**src/rtl/booth_pkg.sv**
```systemverilog
// Shared types and helpers for the radix-4 Booth multiplier: FSM states,
// the recoded digit encoding and iteration/counter sizing functions.
package booth_pkg;

    typedef enum logic [1:0] {
        IDLE = 2'd0,
        RUN  = 2'd1,
        DONE = 2'd2
    } state_t;

    // One radix-4 Booth digit: magnitude is 0, 1 or 2, with a separate sign.
    typedef struct packed {
        logic neg;
        logic two;
        logic zero;
    } booth_digit_t;

    // Unsigned operands get one extra digit so the top digit is never negative.
    function automatic int iter_count(input int width, input logic signed_mode);
        return signed_mode ? (width / 2) : (width / 2 + 1);
    endfunction

    function automatic int cnt_width(input int width);
        return $clog2(width / 2 + 2);
    endfunction

endpackage

```
**src/rtl/booth_r4_recoder.sv**
```systemverilog
// Combinational radix-4 Booth recoder: maps the window {q1, q0, q[-1]}
// onto a signed digit in {-2, -1, 0, +1, +2}.
module booth_r4_recoder
    import booth_pkg::*;
(
    input  logic [2:0]   window,
    output booth_digit_t digit
);

    always_comb begin
        digit = '{neg: 1'b0, two: 1'b0, zero: 1'b1};
        case (window)
            3'b001, 3'b010: digit = '{neg: 1'b0, two: 1'b0, zero: 1'b0};
            3'b011:         digit = '{neg: 1'b0, two: 1'b1, zero: 1'b0};
            3'b100:         digit = '{neg: 1'b1, two: 1'b1, zero: 1'b0};
            3'b101, 3'b110: digit = '{neg: 1'b1, two: 1'b0, zero: 1'b0};
            default:        digit = '{neg: 1'b0, two: 1'b0, zero: 1'b1};
        endcase
    end

endmodule

```
**src/rtl/booth_radix4_multiplier.sv**
```systemverilog
// Sequential radix-4 Booth multiplier, signed or unsigned per operation.
// Optional feature: define BOOTH_ZERO_BYPASS_EN to skip iterations when an operand is zero.
module booth_radix4_multiplier
    import booth_pkg::*;
#(
    parameter int DATA_WIDTH   = 16,
    parameter int OUTPUT_WIDTH = 2 * DATA_WIDTH
) (
    input  logic                    clk,
    input  logic                    clear,
    input  logic                    in_valid,
    output logic                    in_ready,
    input  logic [DATA_WIDTH-1:0]   multiplicand,
    input  logic [DATA_WIDTH-1:0]   multiplier,
    input  logic                    signed_mode,
    output logic                    out_valid,
    input  logic                    out_ready,
    output logic [OUTPUT_WIDTH-1:0] product,
    output logic                    busy
);

    localparam int AW = DATA_WIDTH + 2;
    localparam int CW = cnt_width(DATA_WIDTH);

    if (OUTPUT_WIDTH != 2 * DATA_WIDTH) begin : g_bad_output_width
        $error("booth_radix4_multiplier: OUTPUT_WIDTH must equal 2*DATA_WIDTH");
    end
    if ((DATA_WIDTH % 2) != 0 || DATA_WIDTH < 4) begin : g_bad_data_width
        $error("booth_radix4_multiplier: DATA_WIDTH must be even and >= 4");
    end

    state_t                  state, state_next;
    logic [AW-1:0]           acc, m_reg, q_reg;
    logic                    q_m1;
    logic                    mode_reg;
    logic [CW-1:0]           cnt;
    logic [OUTPUT_WIDTH-1:0] product_reg;

    logic                    accept;
    logic                    zero_bypass;
    logic                    last_iter;
    booth_digit_t            digit;
    logic [AW-1:0]           pp_mag, pp, acc_sum;
    logic [2*AW:0]           shift_in, shift_out;
    logic [AW-1:0]           acc_next, q_next;
    logic                    q_m1_next;
    logic [2*AW-1:0]         full_next;
    logic [OUTPUT_WIDTH-1:0] product_calc;

    assign accept    = in_valid && (state == IDLE);
    assign last_iter = (cnt == CW'(1));

`ifdef BOOTH_ZERO_BYPASS_EN
    assign zero_bypass = (multiplicand == '0) || (multiplier == '0);
`else
    assign zero_bypass = 1'b0;
`endif

    booth_r4_recoder u_recoder (
        .window ({q_reg[1], q_reg[0], q_m1}),
        .digit  (digit)
    );

    // One iteration: add d*M into the A half, then arithmetic-shift {A,Q,q[-1]} by two.
    always_comb begin
        pp_mag    = digit.zero ? '0 : (digit.two ? {m_reg[AW-2:0], 1'b0} : m_reg);
        pp        = digit.neg ? -pp_mag : pp_mag;
        acc_sum   = acc + pp;
        shift_in  = {acc_sum, q_reg, q_m1};
        shift_out = {{2{acc_sum[AW-1]}}, shift_in[2*AW:2]};
        acc_next  = shift_out[2*AW:AW+1];
        q_next    = shift_out[AW:1];
        q_m1_next = shift_out[0];
        full_next = {acc_next, q_next};
        // Signed runs shift W bits, unsigned runs W+2, so the product sits at a different offset.
        product_calc = OUTPUT_WIDTH'(mode_reg ? (full_next >> 2) : full_next);
    end

    always_ff @(posedge clk) begin
        if (clear) begin
            state <= IDLE;
        end else begin
            state <= state_next;
        end
    end

    always_comb begin
        state_next = state;
        case (state)
            IDLE:    if (accept) state_next = zero_bypass ? DONE : RUN;
            RUN:     if (last_iter) state_next = DONE;
            DONE:    if (out_ready) state_next = IDLE;
            default: state_next = IDLE;
        endcase
    end

    always_comb begin
        in_ready  = (state == IDLE);
        out_valid = (state == DONE);
        busy      = (state != IDLE);
        product   = product_reg;
    end

    always_ff @(posedge clk) begin
        if (clear) begin
            acc         <= '0;
            m_reg       <= '0;
            q_reg       <= '0;
            q_m1        <= 1'b0;
            mode_reg    <= 1'b0;
            cnt         <= '0;
            product_reg <= '0;
        end else begin
            case (state)
                IDLE: begin
                    if (accept) begin
                        acc      <= '0;
                        m_reg    <= {{2{multiplicand[DATA_WIDTH-1] & signed_mode}}, multiplicand};
                        q_reg    <= {{2{multiplier[DATA_WIDTH-1] & signed_mode}}, multiplier};
                        q_m1     <= 1'b0;
                        mode_reg <= signed_mode;
                        cnt      <= CW'(iter_count(DATA_WIDTH, signed_mode));
                        if (zero_bypass) product_reg <= '0;
                    end
                end
                RUN: begin
                    acc   <= acc_next;
                    q_reg <= q_next;
                    q_m1  <= q_m1_next;
                    cnt   <= cnt - CW'(1);
                    if (last_iter) product_reg <= product_calc;
                end
                default: ;
            endcase
        end
    end

endmodule
```
**config.mk**
```make
export PLATFORM = asap7
export DESIGN_NAME = booth_radix4_multiplier
export DESIGN_NICKNAME = d
export VERILOG_FILES = /design/src/rtl/booth_pkg.sv /design/src/rtl/booth_r4_recoder.sv /design/src/rtl/booth_radix4_multiplier.sv
export SDC_FILE = /design/constraint.sdc
export NUM_CORES = 1
export LEC_CHECK = 0
export BUFFER_PORTS_ARGS = -buffer_cell BUFx2_ASAP7_75t_R
export CAP_MARGIN = 10
export CORE_ASPECT_RATIO = 0.75
export CORE_UTILIZATION = 39
export CORNER = BC
export DETAILED_ROUTE_END_ITERATION = 8
export PLACE_DENSITY = 0.61
export SLEW_MARGIN = 0
export SYNTH_ARGS = -nofsm -noshare
export SYNTH_HDL_FRONTEND = slang
export SYNTH_SLANG_ARGS = --single-unit
```
**constraint.sdc**
```tcl
# times in ps, capacitances in fF
create_clock -name clk -period 510 [get_ports clk]
set_input_delay 51 -clock clk [delete_from_list [all_inputs] [get_ports clk]]
set_output_delay 51 -clock clk [all_outputs]
set_load 2 [all_outputs]
```
==> metrics.txt, run 1 <==
max incr delay on CP approximately 75 ps; Largest delay share family, worst path simple AND/OR/NAND/NOR gates; # resized after CTS 0; number of global-route vias before repair between 7000 and 8000; critical-path cell list INVx2 -> AOI211x1 -> OR3x1 -> AND4x1 -> AND4x1 -> AND4x1 -> OR4x1 -> AOI221x1 -> OR3x1 -> AO211x2 -> AO32x1 -> AND2x2; routed len/inst 2.50 um; Final Cell Area about 120 um2; Placed Cells 999; multi-input logic area between 70 and 80 um2; post-route ant nets 0; row cnt 53; IO Count slightly above 70; total power roughly 0.0011 W; FF+latch count, synth between 90 and 100; CP Max Fanout 25; Root Buffer BUFx4; commonest non-fill, non-tap cell in the layout DFFHQNx1; Avg Inst Size Synth between 0.1 and 0.15 um2; crit share post-route slightly above 90%; vias per inst 8.43; clock latency on the worst-skew pair 53 ps; final wirelength 2.54 mm; Ant. Diodes 0; total area of sequential cells between 20 and 30 um2; cell count after synthesis between 800 and 900; crit path capture type register; clk sinks about 90; total core area approximately 280 um2; worst path bufs/invs 1; die area around 350 um2; Mapped Area approximately 110 um2; share of layout cells above drive strength 1 between 40% and 50%; critical path type reg -> reg; maximum VDD drop 2.66 mV; area delta synth->final 5.92%; unrepaired setup endpoints after global routing false; Worst EP required around 560 ps; largest net degree at the start of global routing 50; Pins Over Slew Limit 0; LEAKAGE 74.0 nW; # DRC 0; nets@finish between 900 and 1000; cts hold-fix bufs 0; H-tree Lvls 3; setup tns final 0 ps; Synth Flop Type DFFHQNx1; hpwl dp approximately 1.9 mm; drt first pass iters 4; Finished Layout Cells 1015; Slew @ Worst Pin approximately 280 ps; Max Freq ~2200 MHz; Die Wd approximately 21 um; Worst Setup SP q_reg[0]; final count of hold timing violations 0; Register-to-Register Setup Slack between 40 and 50 ps; chip height 16.6 um; WP data arrival 512 ps; Clock transition at path regs 24 ps; pwr/cell area approximately 9700 nW/um2; Total GRT Usage approximately 8.5%; Setup Buffers After CTS 0; max-cap violations 0; Synth Net Count approximately 920; Num CTS Buffers 9; CTS Buffer Depth 2; most frequent cells in the layout DFFHQNx1 (91), INVx1 (77), OA211x2 (72), BUFx2 (71), NAND2x1 (58); final core occ a little over two fifths; routed via count between 8000 and 9000; Fill cells around 1400; IO buf count 71; Detailed Route Iter0 Violations about 240; Worst slew margin around 14%; grt ovf 0; first-pass GRT wire length 3.92 mm; Final setup viols 0; Netlist cell types 47; status finished, final reports clean; placed inst area 114 um2; CTS tree done; asr flop ratio synth 0%; Starting Density 39.8%; CP max stage cell DFFHQNx1; crit start category register; Yosys Warn Count 1; Worst Min Path Start multiplicand[10]; gpl congestion just under 0.6; cell mode on critical path AND4x1; max FFs per register 32; register area share after synthesis between 20% and 30%; type of the tightest min-delay check in -> reg; worst r2r src q_reg[0]; Worst Clk Skew around 5.6 ps; min Tclk post-route roughly 460 ps
## metrics by stage
| step | hold slack, ps | setup WS, ps |
|---|---|---|
| after floorplan | 39.0 | 138 |
| after global placement | 40.3 | 54.3 |
| after detailed placement | 40.1 | 53.4 |
| after CTS | 14.2 | 55.9 |
| after global routing | 11.0 | 35.8 |
| final | 15.6 | 47.3 |
## path summary, 6_finish.rpt
kind / to / depth (start not counted)
max: acc[14] / 12
min: m_reg[10] / 2
max reg2reg: acc[14] / 12
min reg2reg: product[21] / 1
## cell families (layout without fill, tap and decap cells)
kind of cell	count (synthesis)	in the layout	share of synthesized area (%)
xor gates and xnor gates	32	32	4.67
DFF	91	91	24.1
and+or+nand+nor	296	296	24.6
buffers and inverters	145	175	7.85
AOI/OAI and AO/OA	310	310	38.1
adders and majority gates	5	5	0.661
## cell usage after synthesis (12+ instances only)
cell	count	area, um2
OR3x1	42	3.67
AO32x1	20	2.33
OA211x2	72	8.40
OR4x1	12	1.22
AO221x1	12	1.75
NOR2x1	24	2.10
OAI21x1	14	1.63
INVx1	77	3.37
XNOR2x2	28	4.49
BUFx2	57	4.16
AND2x2	42	3.67
OA31x2	16	3.50
AND4x1	19	1.94
OA21x2	38	3.88
DFFHQNx1	91	26.5
AO21x1	40	3.50
AOI211x1	45	7.87
AND3x1	26	2.27
NAND2x1	58	5.07
OR2x2	54	4.72
## metal layers
layer	vias up	track usage, %	wire, um
M4	60	2.52	232
M5	0	1.62	49
M3	476	14.4	1090
M1	3284	-	-
M2	4740	23.0	1170
M7	-	0	0
M6	0	0	0
## layout make-up
type	instances	area share (%)
sequential	91	22.7
clock inverter	5	1.06
tap	106	2.65
multi-input combinational	643	64.3
clock buffer	11	1.09
timing repair buffer	81	5.28
inverter	78	2.93
## where the power goes
part,leakage (nW),total [W],switching [W],internal (W)
logic,57.7,0.000606,0.000316,0.000290
clock network,1.50,0.000184,0.000114,0.0000708
registers,14.8,0.000343,0.0000333,0.000310
(Power assumes the default switching activity.)
==> inputs of run 2 (changes only) <==
SKIP_CTS_REPAIR_TIMING = 1   (was not set)
clock period = 495 ps   (was 510 ps; I/O delays follow)
==> metrics.txt, run 2 (synthesis gave the netlist of run 1 again) <==
status finished, final reports clean; total core area about 280 um2; Worst Min Path Start multiplicand[4]; Pins Over Slew Limit 0; Total GRT Usage between 8 and 9%; maximum VDD drop between 2 and 3 mV; hpwl dp roughly 1.9 mm; sequential power share approximately 30%; CP Max Fanout between 40 and 50; Root Buffer BUFx4; max FFs per register 32; CP max stage cell AND4x1; Die Wd 21.4 um; die area between 300 and 400 um2; first-pass GRT wire length 3.91 mm; Largest delay share family, worst path simple AND/OR/NAND/NOR gates; WP data arrival 497 ps; worst r2r src q_m1; largest net degree at the start of global routing 50; Worst Setup SP q_m1; worst setup margin 48.9 ps; grt ovf 0; Hold Crit Depth 2; critical path type reg -> reg; Clock transition at path regs 26 ps; critical-path cell list BUFx6f -> NOR2x1 -> AOI211x1 -> OR3x1 -> AND4x1 -> AND4x1 -> AND4x1 -> OR4x1 -> AOI221x1 -> OR3x1 -> AO211x2 -> AO32x1 -> AND2x2; unrepaired setup endpoints after global routing false; clk sinks around 90; min Tclk post-route around 450 ps; cell mode on critical path AND4x1; Final setup viols 0; CTS Buffer Depth 2; Max Freq between 2000 and 2500 MHz; H-tree Lvls 3; Slew @ Worst Pin between 200 and 250 ps; Starting Density between 30% and 40%; crit share post-route approximately 90%; share of layout cells above drive strength 1 41.6%; combinational cell fraction of total power approximately 53%; pwr/cell area between 10000 and 15000 nW/um2; LEAKAGE 74.2 nW; Detailed Route Iter0 Violations around 270; chip height 16.6 um; Ant. Diodes 0; Fill cells roughly 1400; # DRC 0; gpl congestion 0.587; worst path bufs/invs 1; Worst EP required 546 ps; CP Depth 13; Worst slew margin about a third; number of global-route vias before repair roughly 7400; final wirelength between 2 and 3 mm; clock latency on the worst-skew pair roughly 55 ps; final count of hold timing violations 0; area delta synth->final 5.75%; crit path capture type register; cells on worst reg2reg path 13; row cnt 53; drt first pass iters 4; nets@finish between 900 and 1000; vias per inst roughly 8.4; post-route ant nets 0; Worst Clk Skew approximately 7 ps; crit start category register; max-cap violations 0; Num CTS Buffers 9; clock power share ~17%; total power 0.00118 W; Pint about 0.0007 W; CTS tree done; IO Count between 70 and 80; IO buf count 71; most frequent cells in the layout DFFHQNx1 (91), INVx1 (77), OA211x2 (72), BUFx2 (71), NAND2x1 (58); NetSw between 0.0004 and 0.0005 W; setup tns final 0 ps; max incr delay on CP around 62 ps; commonest non-fill, non-tap cell in the layout DFFHQNx1; sw frac 40.8%; Place WS 53.1 ps; routed len/inst around 2.5 um; type of the tightest min-delay check in -> reg; routed via count about 8500
## run 2: path summary, 6_finish.rpt
kind | to | slack [ps]
setup / recovery | acc[14] | 49
hold / removal | m_reg[4] | 12
setup reg to reg | acc[14] | 49
hold reg to reg | product[19] | 41
## run 2: final cells by class
| cell class | count | area (um2) | share of cell area (%) |
|---|---|---|---|
| well taps | 106 | 3.09 | 2.65 |
| flip-flops and latches | 91 | 26.5 | 22.7 |
| repair buffers | 82 | 6.20 | 5.31 |
| inverters | 78 | 3.43 | 2.94 |
| multi-input cells | 643 | 75.1 | 64.4 |
| clock buffers | 10 | 1.36 | 1.16 |
| clock inverters | 6 | 0.933 | 0.800 |
## run 2: per-stage QoR
step                      cell area [um2]  hold slack [ps]  util (%)  std cells
after floorplan                       110             39.0         -        879
after global placement                114             40.4      41.2       1000
after detailed placement              114             40.2      41.2       1000
after CTS                             117             12.4      42.0       1016
after global routing                  117             8.49      42.0       1016
final                                 117             11.9      42.0       1016
## run 2: power groups by stage
stage / registers [W] / logic (W) / clock network [W]
3_3_place_gp: 0.000364 / 0.000621 / 0
4_1_cts: 0.000353 / 0.000623 / 0.000208
2_1_floorplan: 0.000354 / 0.000570 / 0
6_report: 0.000353 / 0.000625 / 0.000205
5_1_grt: 0.000356 / 0.000650 / 0.000216
3_5_place_dp: 0.000364 / 0.000621 / 0
## run 2: routing by layer
layer  track usage, %  up-vias  wire [um]
M5               1.82        0         55
M4               2.51       64        247
M6                  0        0          0
M1                  -     3287          -
M2               22.7     4690       1140
M3               14.5      500       1090
M7                  0        -          0
## run 2: worst register-to-register path: stages, from the launching register on
cell      delay [ps]
DFFHQNx1          61
BUFx6f            33
NOR2x1            30
AOI211x1          20
OR3x1             18
AND4x1            62
AND4x1            54
AND4x1            26
OR4x1             35
AOI221x1          24
OR3x1             25
AO211x2           18
AO32x1            22
AND2x2            15
